### src/rtl/narrow_pkg.sv
// Shared widths, saturation limits and the narrowed-entry payload for narrow_sat16.
// narrow_word() holds the fit test and the clamp/truncate choice.
package narrow_pkg;

    localparam int unsigned IN_W  = 32;
    localparam int unsigned OUT_W = 16;

    localparam logic [OUT_W-1:0] SAT_MAX = 16'h7FFF;
    localparam logic [OUT_W-1:0] SAT_MIN = 16'h8000;

    typedef struct packed {
        logic [OUT_W-1:0] data;
        logic             ovf;
    } narrow_entry_t;

    // A word fits when bits [IN_W-1:OUT_W-1] are all copies of the sign bit.
    function automatic narrow_entry_t narrow_word(input logic [IN_W-1:0] w, input logic sat);
        narrow_entry_t e;
        logic          fit;
        fit    = (&w[IN_W-1:OUT_W-1]) | ~(|w[IN_W-1:OUT_W-1]);
        e.ovf  = ~fit;
        e.data = w[OUT_W-1:0];
        if (!fit && sat) begin
            e.data = w[IN_W-1] ? SAT_MIN : SAT_MAX;
        end
        return e;
    endfunction

endpackage

### src/rtl/narrow_sat16_if.sv
// Valid/ready stream bundle for narrow_sat16: 32-bit input side, 16-bit output side.
interface narrow_sat16_if;
    import narrow_pkg::*;

    logic             in_valid;
    logic             in_ready;
    logic [IN_W-1:0]  in_data;
    logic             out_valid;
    logic             out_ready;
    logic [OUT_W-1:0] out_data;
    logic             out_ovf;

    // Driven by the word producer and the halfword consumer.
    modport master (
        output in_valid,
        output in_data,
        output out_ready,
        input  in_ready,
        input  out_valid,
        input  out_data,
        input  out_ovf
    );

    // Driven by the narrowing stage.
    modport slave (
        input  in_valid,
        input  in_data,
        input  out_ready,
        output in_ready,
        output out_valid,
        output out_data,
        output out_ovf
    );

endinterface

### src/rtl/narrow_sat16_fifo2.sv
// Two-entry synchronous FIFO of narrowed entries; head is presented straight from storage.
module narrow_sat16_fifo2
    import narrow_pkg::*;
(
    input  logic          clk,
    input  logic          reset,
    input  logic          push,
    input  narrow_entry_t push_entry,
    input  logic          pop,
    output narrow_entry_t head,
    output logic [1:0]    count
);

    localparam int unsigned DEPTH = 2;

    narrow_entry_t r_mem [DEPTH];
    logic          r_wr_ptr;
    logic          r_rd_ptr;
    logic [1:0]    r_count;

    logic w_do_push;
    logic w_do_pop;

    // Guard against overrun/underrun even if the caller misbehaves.
    assign w_do_push = push & (r_count != 2'(DEPTH));
    assign w_do_pop  = pop  & (r_count != 2'd0);

    always_ff @(posedge clk) begin
        if (reset) begin
            r_mem[0] <= '0;
            r_mem[1] <= '0;
            r_wr_ptr <= 1'b0;
            r_rd_ptr <= 1'b0;
            r_count  <= 2'd0;
        end else begin
            if (w_do_push) begin
                r_mem[r_wr_ptr] <= push_entry;
                r_wr_ptr        <= ~r_wr_ptr;
            end
            if (w_do_pop) begin
                r_rd_ptr <= ~r_rd_ptr;
            end
            r_count <= r_count + 2'(w_do_push) - 2'(w_do_pop);
        end
    end

    assign head  = r_mem[r_rd_ptr];
    assign count = r_count;

endmodule

### src/rtl/narrow_sat16.sv
// 32->16 narrowing stage: fit test, clamp or truncate, 2-entry output buffer,
// and sticky/saturating overflow status.
module narrow_sat16
    import narrow_pkg::*;
#(
    parameter bit          SAT   = 1'b1,
    parameter int unsigned CNT_W = 8
) (
    input  logic             clk,
    input  logic             reset,
    narrow_sat16_if.slave    bus,
    input  logic             clr_ovf,
    output logic             ovf_sticky,
    output logic [CNT_W-1:0] ovf_count
);

    localparam logic [CNT_W-1:0] CNT_MAX = '1;

    narrow_entry_t    w_entry;
    narrow_entry_t    w_head;
    logic [1:0]       w_count;
    logic             w_push;
    logic             w_pop;
    logic             w_ovf_push;

    logic             r_ovf_sticky;
    logic [CNT_W-1:0] r_ovf_count;

    assign w_entry    = narrow_word(bus.in_data, SAT);
    assign w_push     = bus.in_valid & bus.in_ready;
    assign w_pop      = bus.out_valid & bus.out_ready;
    assign w_ovf_push = w_push & w_entry.ovf;

    narrow_sat16_fifo2 u_fifo (
        .clk        (clk),
        .reset      (reset),
        .push       (w_push),
        .push_entry (w_entry),
        .pop        (w_pop),
        .head       (w_head),
        .count      (w_count)
    );

    // Ready depends only on buffer occupancy, never on out_ready; held low during reset.
    assign bus.in_ready  = ~reset & (w_count != 2'd2);
    assign bus.out_valid = (w_count != 2'd0);
    assign bus.out_data  = w_head.data;
    assign bus.out_ovf   = w_head.ovf;

    // A new overflow in the same cycle as a clear restarts the count at one.
    always_ff @(posedge clk) begin
        if (reset) begin
            r_ovf_sticky <= 1'b0;
            r_ovf_count  <= '0;
        end else if (w_ovf_push) begin
            r_ovf_sticky <= 1'b1;
            if (clr_ovf) begin
                r_ovf_count <= CNT_W'(1);
            end else if (r_ovf_count != CNT_MAX) begin
                r_ovf_count <= r_ovf_count + CNT_W'(1);
            end
        end else if (clr_ovf) begin
            r_ovf_sticky <= 1'b0;
            r_ovf_count  <= '0;
        end
    end

    assign ovf_sticky = r_ovf_sticky;
    assign ovf_count  = r_ovf_count;

endmodule

### src/flat_wrapper.sv
// flat-port wrapper written by rule: the top's interface ports become plain ports
module narrow_sat16_flat import narrow_pkg::*;
#(
    parameter bit          SAT   = 1'b1,
    parameter int unsigned CNT_W = 8
)
  (clk, reset, clr_ovf, ovf_sticky, ovf_count, bus_in_valid, bus_in_data, bus_out_ready, bus_in_ready, bus_out_valid, bus_out_data, bus_out_ovf);
  narrow_sat16_if bus_i ();
  input  logic clk;
  input  logic reset;
  input  logic clr_ovf;
  output logic ovf_sticky;
  output logic [CNT_W-1:0] ovf_count;
  input wire logic [$bits(bus_i.in_valid)-1:0] bus_in_valid;
  input wire logic [$bits(bus_i.in_data)-1:0] bus_in_data;
  input wire logic [$bits(bus_i.out_ready)-1:0] bus_out_ready;
  output wire logic [$bits(bus_i.in_ready)-1:0] bus_in_ready;
  output wire logic [$bits(bus_i.out_valid)-1:0] bus_out_valid;
  output wire logic [$bits(bus_i.out_data)-1:0] bus_out_data;
  output wire logic [$bits(bus_i.out_ovf)-1:0] bus_out_ovf;
  assign bus_i.in_valid = bus_in_valid;
  assign bus_i.in_data = bus_in_data;
  assign bus_i.out_ready = bus_out_ready;
  assign bus_in_ready = bus_i.in_ready;
  assign bus_out_valid = bus_i.out_valid;
  assign bus_out_data = bus_i.out_data;
  assign bus_out_ovf = bus_i.out_ovf;
  narrow_sat16 #(.SAT(SAT), .CNT_W(CNT_W)) u_core (.clk(clk), .reset(reset), .bus(bus_i), .clr_ovf(clr_ovf), .ovf_sticky(ovf_sticky), .ovf_count(ovf_count));
endmodule
### config.mk
export PLATFORM = asap7
export DESIGN_NAME = narrow_sat16_flat
export DESIGN_NICKNAME = d
export VERILOG_FILES = /design/src/rtl/narrow_pkg.sv /design/src/rtl/narrow_sat16_if.sv /design/src/rtl/narrow_sat16_fifo2.sv /design/src/rtl/narrow_sat16.sv /design/src/flat_wrapper.sv
export SDC_FILE = /design/constraint.sdc
export NUM_CORES = 1
export LEC_CHECK = 0
export BUFFER_PORTS_ARGS = -buffer_cell BUFx2_ASAP7_75t_R
export CORE_UTILIZATION = 59
export CORNER = BC
export DETAILED_ROUTE_END_ITERATION = 10
export MAX_ROUTING_LAYER = M5
export PLACE_DENSITY = 0.87
export SLEW_MARGIN = 0
export SYNTH_ARGS = -nofsm -noshare
export SYNTH_HDL_FRONTEND = slang
export SYNTH_SLANG_ARGS = --single-unit
### constraint.sdc
# times in ps, capacitances in fF
create_clock -name clk -period 630 [get_ports clk]
set_input_delay 31.5 -clock clk [delete_from_list [all_inputs] [get_ports clk]]
set_output_delay 31.5 -clock clk [all_outputs]
set_load 2 [all_outputs]
==> flow_metrics.py, run 1 <==
metrics = {
    "run_status": {
        "status": "complete, no violations",
    },
    "pwr": {
        "switching_share": 0.284,
        "p_switching_uw": 72.8,
        "combinationalPowerShare": 0.262,
        "seqPwrFrac": 0.529,
        "leakagePower_nw": 23.5,
        "powerDensity_nw_per_um2": 6210,
        "clkPwrFrac": 0.209,
        "irDropWorstVdd_v": 0.00133,
        "p_int_uw": 183,
    },
    "sta": {
        "period_minus_slack_ps": 323,
        "hold_viol": 0,
        "timing.fmax_ghz": 3.10,
        "fin_crit_sh": 0.513,
        "setup_viol": 0,
        "holdWs_ps": 5.53,
        "slew_headroom": 0.217,
        "drv_slew": 0,
        "finClkSkew_ps": 3.82,
        "rsz0062_at_grt": "no",
        "worst_slew_pin_slew_ps": 251,
        "setup_tns_ps": 0,
    },
    "grt": {
        "grt_pass1_vias": 2382,
        "grt-ovfl-total": 0,
        "grt_pass1_wl_microns": 998,
        "grt_max_degree": 39,
        "track_usage": 0.102,
    },
    "job": {
        "drv_cap": 0,
    },
    "layout": {
        "diodes": 0,
        "area_delta_synth_final_pct": 15.0,
        "drive_gt1_frac": 0.435,
        "fin_nets": 376,
    },
    "clocking": {
        "cts_root_buf": "BUFx2",
        "clkLatencyLatePin_ps": 41,
        "cts_setup_buffers": 0,
        "tritoncts": "done",
        "clkSlewWorstSetupHoldPaths_ps": 29,
        "htree_num_levels": 2,
        "cts_buffers": 5,
        "clock-sinks": 48,
        "cts.hold.buffers_added": 0,
        "cts.repair.resized": 0,
        "clockBufferDepth": 2,
    },
    "synth": {
        "post_synth_xor_area_fraction": 0.00448,
        "ys_ff_latch": 48,
        "syn_inst": 287,
        "synth_area_sq_um": 35.8,
        "synth_warnings": 1,
        "synth-async-reset-ratio": 0,
        "synth_ff_type": "DFFHQNx1",
        "ys_seq_area_frac": 0.391,
        "synth_compound_area_frac": 0.381,
        "synthesis.nets": 324,
        "synth_comb_area_leader": "compound AO/OA/AOI/OAI gates",
        "avgSynthCellArea_sq_um": 0.125,
        "synth_fa_ha_area_frac": 0,
        "synthSimpleGateAreaFrac": 0.138,
        "yosysUniqueCellTypes": 21,
    },
    "floorplan": {
        "fp.coreArea_sq_um": 58.4,
        "rows": 28,
        "die_h_microns": 9.79,
        "initial_core_util": 0.614,
        "io_pins": 65,
        "die_w_microns": 9.79,
        "die_area_sq_um": 95.9,
    },
    "drt": {
        "dr_total_vias": 2572,
        "drtIter0Drc": 42,
        "drc": 0,
        "postRouteAntennaNets": 0,
        "drtPass1Iterations": 4,
        "viasPerCell": 6.49,
        "wl_per_cell_microns": 1.50,
        "wl_microns": 594,
    },
    "setup_path": {
        "critPathKind": "primary input to flop",
        "end_kind": "flop",
        "startpoint_type": "primary input",
        "arrival_ps": 354,
        "cp_max_fo": 38,
        "crit_required_ps": 661,
    },
    "hold_path": {
        "min-delay-path-class": "primary input to flop",
    },
    "placement": {
        "io_buffers": 64,
        "hpwl_microns": 454,
        "gp_congestion": 0.584,
    },
}
==> area by class of cell <==
cell class | count | area (sq um)
Tap cell | 56 | 1.63
Clock buffer | 8 | 0.627
Fill cell | 330 | 17.2
Timing Repair Buffer | 64 | 4.67
Multi-Input combinational cell | 185 | 18.8
Sequential cell | 48 | 14.0
Inverter | 35 | 1.53
==> power groups by stage <==
| stage | combinational, mW | clock, mW | sequential (mW) |
|---|---|---|---|
| final | 0.0672 | 0.0535 | 0.135 |
| after CTS | 0.0675 | 0.0542 | 0.136 |
| after detailed placement | 0.0674 | 0 | 0.140 |
| after global placement | 0.0666 | 0 | 0.140 |
| after global routing | 0.0704 | 0.0570 | 0.136 |
| after floorplan | 0.0507 | 0 | 0.137 |
==> cells in the final DEF (no fill, tap or decap) <==
master	count
NOR2x1	4
AOI21x1	7
OA21x2	63
AND4x1	2
OAI21x1	36
BUFx4f	1
AND2x2	6
AO21x1	20
AND5x1	2
BUFx2	71
AND3x1	8
INVx1	35
DFFHQNx1	48
OA211x2	4
XNOR2x2	1
OR2x2	2
OR5x1	3
OR3x1	3
OR4x1	3
NAND2x1	21
==> registers in the layout, indices dropped and copies added, names as in the netlist, named ones only <==
signal,flops
u_core.ovf_count,8
u_core.ovf_sticky,1
u_core.u_fifo.count,2
u_core.u_fifo.r_mem,34
u_core.u_fifo.r_rd_ptr,1
u_core.u_fifo.r_wr_ptr,1
==> synth_stat cells, types with 2 or more instances <==
| master | n | area share |
|---|---|---|
| AO21x1 | 20 | 0.049 |
| OR3x1 | 3 | 0.0073 |
| OR4x1 | 3 | 0.0085 |
| OR2x2 | 2 | 0.0049 |
| NOR2x1 | 4 | 0.0098 |
| INVx1 | 35 | 0.043 |
| OA211x2 | 4 | 0.013 |
| AND2x2 | 6 | 0.015 |
| AND4x1 | 2 | 0.0057 |
| AND5x1 | 2 | 0.0065 |
| AOI21x1 | 7 | 0.023 |
| NAND2x1 | 21 | 0.051 |
| BUFx6f | 2 | 0.0081 |
| AND3x1 | 8 | 0.020 |
| OR5x1 | 3 | 0.0098 |
| OAI21x1 | 36 | 0.12 |
| BUFx2 | 16 | 0.033 |
| OA21x2 | 63 | 0.18 |
| DFFHQNx1 | 48 | 0.39 |
==> worst max-delay path: stages <==
cell and delay, ps:
BUFx2 58, INVx1 37, OA211x2 46, NAND2x1 108
OA21x2 40
==> cell families (layout without fill, tap and decap cells) <==
kind of cell / Yosys count / after routing
and+or+nand+nor: 54 / 54
DFF: 48 / 48
xor gates and xnor gates: 1 / 1
AOI/OAI and AO/OA: 130 / 130
buffers and inverters: 54 / 107
==> per-stage QoR <==
step | std cells | util | power, mW | instance area (sq um) | setup WS [ps]
floorplan | 287 | - | 0.188 | 35.8 | 425
global route | 396 | 0.706 | 0.264 | 41.2 | 310
finish | 396 | 0.706 | 0.256 | 41.2 | 307
detailed placement | 388 | 0.695 | 0.207 | 40.6 | 278
global placement | 388 | 0.695 | 0.206 | 40.6 | 282
CTS | 396 | 0.706 | 0.257 | 41.2 | 324
==> per-layer routing <==
layer,part of all wire,GRT usage,vias to the layer above,wire length (microns)
M4,0.077,0.0281,27,46
M2,0.43,0.185,1330,254
M1,-,-,1080,-
M3,0.45,0.143,135,267
M6,0,-,0,0
M5,0.044,0.0288,0,26
M7,0,-,-,0
==> worst paths after layout <==
path	start	end	slack [ps]	cells past startpoint
worst min register to register	u_core.u_fifo.r_mem[1][16]	u_core.u_fifo.r_mem[1][16]	47	2
worst max register to register	u_core.u_fifo.count[0]	u_core.u_fifo.r_mem[1][11]	368	4
worst min-delay path	bus_in_data[31]	u_core.u_fifo.r_mem[1][16]	6	2
worst max-delay path	reset	u_core.u_fifo.r_mem[1][11]	307	5
Power figures use the tool's default switching activity.
==> inputs of run 2 (changes only) <==
Settings changed: ABC_AREA set to 1, CORE_UTILIZATION 59 to 55, PLACE_DENSITY 0.87 to 0.82.
Clock period 630 ps to 300 ps, I/O delays scaled along.
==> flow_metrics.py, run 2 <==
metrics = {
    "hold_path": {
        "hold_start": "bus_in_data[31]",
        "min_path_cells": 3,
        "hold_end": "u_core.u_fifo.r_mem[0][16]",
        "min-delay-path-class": "primary input to flop",
    },
    "floorplan": {
        "die_area_sq_um": 103,
        "io_pins": 65,
        "rows": 29,
        "initial_core_util": 0.579,
        "fp.coreArea_sq_um": 63.4,
        "die_w_microns": 10.2,
        "die_h_microns": 10.2,
    },
    "drt": {
        "viasPerCell": 5.99,
        "drc": 0,
        "wl_per_cell_microns": 1.43,
        "postRouteAntennaNets": 0,
        "wl_m4_microns": 58,
        "drtPass1Iterations": 3,
        "m2Wirelength_microns": 238,
        "wl_microns": 610,
        "dr_wl_m3_microns": 281,
        "dr_total_vias": 2565,
        "drtIter0Drc": 37,
    },
    "setup_path": {
        "crit_path_max_incr_delay_ps": 52,
        "arrival_ps": 246,
        "cp_common_cell": "AOI21x1",
        "ff2ff_setup_slack_ps": 89,
        "regToRegStartpoint": "u_core.u_fifo.count[0]",
        "critPathKind": "flop to flop",
        "startpoint_type": "flop",
        "end_kind": "flop",
        "r2r-end": "u_core.ovf_count[0]",
        "path_cells": "INVx1, OA21x2, NAND2x2, AOI21x1, BUFx3, AOI21x1, NAND2x1, AOI21x1, BUFx2",
        "rr_worst_depth": 9,
        "cp_max_fo": 10,
        "cpMaxStageDelayCell": "DFFHQNx1",
        "crit_required_ps": 335,
    },
    "clocking": {
        "clock-sinks": 48,
        "cts_setup_buffers": 0,
        "cts_buffers": 5,
        "htree_num_levels": 2,
        "clkSlewWorstSetupHoldPaths_ps": 32,
        "clockBufferDepth": 2,
        "clkLatencyLatePin_ps": 42,
        "tritoncts": "done",
        "cts_root_buf": "BUFx2",
    },
    "grt": {
        "track_usage": 0.0997,
        "grt_max_degree": 35,
        "grt-ovfl-total": 0,
        "grt_pass1_vias": 2557,
        "grt_pass1_wl_mm": 1.03,
    },
    "sta": {
        "slew_headroom": 0.705,
        "period_minus_slack_ps": 211,
        "timing.fmax_ghz": 4.74,
        "drv_slew": 0,
        "worst_slew_pin_slew_ps": 94.4,
        "setup_tns_ps": 0,
        "fin_crit_sh": 0.703,
        "setup_viol": 0,
        "rsz0062_at_grt": "no",
        "hold_viol": 0,
        "finClkSkew_ps": 4.78,
    },
    "placement": {
        "dpl.cell_count": 401,
        "hpwl_microns": 449,
        "post_dp_cell_area_sq_um": 42.0,
        "io_buffers": 64,
        "gp_congestion": 0.533,
    },
    "layout": {
        "regMostFlops": "u_core.u_fifo.r_mem",
        "area_delta_synth_final_pct": 20.0,
        "nFillCells": 347,
        "fin_cells": 428,
        "fin_area_sq_um": 44.1,
        "largest_reg_flops": 34,
        "drive_gt1_frac": 0.370,
        "diodes": 0,
        "final_common_cell": "BUFx2",
        "fin_nets": 406,
        "final_cell_mix": "BUFx2, DFFHQNx1, INVx1",
    },
    "synth": {
        "synth.area.top_cells": "DFFHQNx1, OAI22x1, NOR2x1",
        "ys_seq_area_frac": 0.381,
        "synth_fa_ha_area_frac": 0,
        "synth_top_area_frac": 0.381,
        "synth-async-reset-ratio": 0,
        "avgSynthCellArea_sq_um": 0.127,
        "synthTopCellsByCount": "DFFHQNx1, INVx1, NOR2x1",
        "yosysMostFrequentCell": "DFFHQNx1",
        "synth_ff_type": "DFFHQNx1",
        "post_synth_xor_area_fraction": 0.0349,
        "synth_compound_area_frac": 0.272,
        "synthSimpleGateAreaFrac": 0.214,
        "synth_comb_area_leader": "compound AO/OA/AOI/OAI gates",
        "yosysTopAreaCell": "DFFHQNx1",
        "ys_ff_latch": 48,
        "synth_area_sq_um": 36.7,
        "synthesis.nets": 327,
        "syn_inst": 290,
        "yosysUniqueCellTypes": 22,
        "synth_warnings": 1,
    },
    "pwr": {
        "irDropWorstVdd_v": 0.00437,
        "powerDensity_nw_per_um2": 15300,
        "leakagePower_nw": 24.3,
    },
    "job": {
        "drv_cap": 0,
    },
    "run_status": {
        "status": "complete, no violations",
    },
}
==> run 2: cell count changes after synthesis, moves of 4 or more <==
cell,previous run,this run
OA21x2,63,18
NOR2x1,4,39
OAI21x1,36,3
OAI22x1,0,31
BUFx2,16,7
INVx1,35,44
XOR2x2,0,8
INVx2,0,7
AND3x1,8,2
NAND3x1,0,6
NAND2x1,21,26
OA211x2,4,0
==> run 2: cells by family after synthesis <==
| kind of cell | count (synthesis) |
|---|---|
| AO/OA/AOI/OAI | 85 |
| XOR/XNOR | 8 |
| flip-flops | 48 |
| buffers and inverters | 65 |
| AND/OR/NAND/NOR | 84 |
==> run 2: final cells by class <==
| type | instances | area, sq um | area share |
|---|---|---|---|
| clock buffer | 6 | 0.481 | 0.0109 |
| clock inverter | 2 | 0.175 | 0.00397 |
| inverter | 52 | 2.41 | 0.0546 |
| multi-input combinational | 177 | 19.1 | 0.434 |
| sequential | 48 | 14.0 | 0.317 |
| tap | 58 | 1.69 | 0.0384 |
| timing repair buffer | 85 | 6.23 | 0.141 |
==> run 2: stage by stage <==
step / utilization / total power, mW / hold slack, ps / worst slack (ps)
after floorplan: - / 0.515 / 19.9 / 117
after global placement: 0.663 / 0.561 / 35.8 / 86.0
after global routing: 0.695 / 0.696 / 1.16 / 83.0
after detailed placement: 0.663 / 0.563 / 35.8 / 86.4
after CTS: 0.695 / 0.679 / 1.41 / 89.8
final: 0.695 / 0.676 / 1.56 / 89.1
==> run 2: how the worst max path moves through the flow <==
stage                                start                    endpoint
global route        u_core.u_fifo.count[0]         u_core.ovf_count[0]
global placement           bus_in_data[15]  u_core.u_fifo.r_mem[0][13]
finish              u_core.u_fifo.count[0]         u_core.ovf_count[0]
floorplan              u_core.ovf_count[0]         u_core.ovf_count[0]
detailed placement         bus_in_data[15]   u_core.u_fifo.r_mem[0][5]
CTS                 u_core.u_fifo.count[0]         u_core.ovf_count[0]
==> run 2: layer usage <==
layer | vias to the layer above | part of all wire | track usage
M1 | 1094 | - | -
M2 | 1299 | 0.39 | 0.165
M3 | 137 | 0.46 | 0.151
M4 | 35 | 0.095 | 0.0274
M5 | 0 | 0.052 | 0.0298
M6 | 0 | 0 | -
M7 | - | 0 | -
==> run 2: repair_timing <==
action                                  4_1_cts  5_1_grt
gates resized for setup                       0        0
endpoints found under the setup margin        0        0
hold buffers                                 19        0
hold endpoints to repair                     43        0
==> run 2: power by group <==
group          switching, mW  internal (mW)
Clock                 0.0827         0.0359
Combinational          0.132          0.107
Sequential            0.0239          0.295
==> run 2: worst max-delay path, delay by kind of cell, from the launching register on <==
family / cells / cell delay (ps)
compound gates: 4 / 72
buf+inv: 3 / 50
flops: 1 / 51
simple gates: 2 / 28
==> inputs of run 3 (changes only) <==
Settings changed: ABC_AREA 1 to 0, CORE_UTILIZATION 55 to 49, PLACE_DENSITY 0.82 to 0.77.
Clock period 300 ps to 177 ps, I/O delays scaled along.
==> flow_metrics.py, run 3 (same netlist as run 1, synthesis figures left out) <==
metrics = {
    "floorplan": {
        "die_h_microns": 10.6,
        "die_area_sq_um": 111,
        "initial_core_util": 0.505,
        "rows": 31,
        "io_pins": 65,
        "fp.coreArea_sq_um": 71.0,
        "die_w_microns": 10.6,
    },
    "sta": {
        "timing.fmax_ghz": 5.35,
        "finClkSkew_ps": 3.84,
        "drv_slew": 0,
        "holdWs_ps": 5.12,
        "slew_headroom": 0.646,
        "period_minus_slack_ps": 187,
        "hold_viol": 0,
        "setup_tns_ps": -22.0,
        "worst_slew_pin_slew_ps": 113,
        "rsz0062_at_grt": "yes",
        "fin_crit_sh": 1.06,
        "layout_setup_ws_ps": -9.82,
        "setup_viol": 3,
    },
    "layout": {
        "regMostFlops": "u_core.u_fifo.r_mem",
        "fin_nets": 419,
        "fin_cells": 445,
        "area_delta_synth_final_pct": 28.3,
        "drive_gt1_frac": 0.501,
        "fin_area_sq_um": 46.0,
        "post-route-util": 0.648,
        "final_cell_mix": "BUFx2, OA21x2, DFFHQNx1",
        "nFillCells": 403,
        "largest_reg_flops": 34,
        "final_common_cell": "BUFx2",
        "diodes": 0,
    },
    "setup_path": {
        "cp_max_fo": 2,
        "worstSetupStartpoint": "u_core.ovf_count[0]",
        "crit_required_ps": 213,
        "startpoint_type": "flop",
        "r2r-end": "u_core.ovf_count[3]",
        "arrival_ps": 223,
        "critPathKind": "flop to flop",
        "regToRegStartpoint": "u_core.ovf_count[0]",
        "ff2ff_setup_slack_ps": -10,
        "end_kind": "flop",
        "rr_worst_depth": 6,
    },
    "clocking": {
        "cts_buffers": 5,
        "cts_root_buf": "BUFx2",
        "clockBufferDepth": 2,
        "clkLatencyLatePin_ps": 41,
        "tritoncts": "done",
        "clkSlewWorstSetupHoldPaths_ps": 35,
        "htree_num_levels": 2,
        "clock-sinks": 48,
    },
    "grt": {
        "track_usage": 0.0981,
        "grt_pass1_wl_mm": 1.11,
        "grt_max_degree": 38,
        "grt_pass1_vias": 2674,
        "grt-ovfl-total": 0,
    },
    "drt": {
        "wl_microns": 659,
        "viasPerCell": 6.15,
        "dr_total_vias": 2736,
        "drtIter0Drc": 71,
        "wl_per_cell_microns": 1.48,
        "drtPass1Iterations": 3,
        "postRouteAntennaNets": 0,
        "drc": 0,
    },
    "pwr": {
        "finalPower_mw": 1.07,
        "powerDensity_nw_per_um2": 23300,
        "irDropWorstVdd_v": 0.00766,
        "leakagePower_nw": 28.6,
    },
    "hold_path": {
        "hold_start": "bus_in_data[2]",
        "min-delay-path-class": "primary input to flop",
        "min_path_cells": 4,
        "hold_end": "u_core.u_fifo.r_mem[1][3]",
    },
    "run_status": {
        "status": "complete, but fails checks",
        "violations": "setup timing",
    },
    "placement": {
        "io_buffers": 64,
        "post_dp_cell_area_sq_um": 42.8,
        "dpl.cell_count": 414,
        "pre_cts_slack_ps": -14.8,
        "gp_congestion": 0.593,
        "hpwl_microns": 482,
    },
    "job": {
        "drv_cap": 0,
    },
}
==> run 3: layout make-up <==
class | count | area [sq um] | area share
Clock buffer | 8 | 1.36 | 0.0295
Sequential cell | 48 | 14.0 | 0.305
Multi-Input combinational cell | 185 | 18.8 | 0.408
Inverter | 35 | 1.53 | 0.0333
Timing Repair Buffer | 107 | 8.51 | 0.185
Tap cell | 62 | 1.81 | 0.0393
==> run 3: worst max path at each step <==
stage	end	slack, ps
floorplan	u_core.ovf_count[3]	-27
global placement	u_core.ovf_count[3]	-13
detailed placement	u_core.ovf_count[3]	-15
CTS	u_core.ovf_count[3]	-9
global route	u_core.ovf_count[3]	-14
finish	u_core.ovf_count[3]	-10
==> run 3: per-layer routing <==
metal / vias to the layer above / global-route usage / routed length [microns]
M5: 0 / 0.0228 / 24
M4: 27 / 0.0256 / 50
M2: 1427 / 0.168 / 273
M6: 0 / - / 0
M7: - / - / 0
M3: 116 / 0.151 / 311
M1: 1166 / - / -
==> run 3: worst max-delay path, stage by stage, from the launching register on <==
cell,delay [ps]
DFFHQNx1,43
OR5x1,37
OR4x1,24
AND2x2,15
OA211x2,27
XNOR2x2,21
AND2x2,14
==> run 3: where the power goes <==
group | switching, mW | total (mW) | internal, mW
logic | 0.116 | 0.258 | 0.142
registers | 0.0246 | 0.473 | 0.448
clock network | 0.140 | 0.343 | 0.203
==> run 3: timing repair <==
| item | CTS | global route |
|---|---|---|
| endpoints found under the hold margin | 39 | 0 |
| setup buffers | 1 | 0 |
| pin swaps | 1 | 0 |
| setup endpoints to repair | 24 | 24 |
| gates resized for setup | 3 | 2 |
| hold buffers | 22 | 0 |
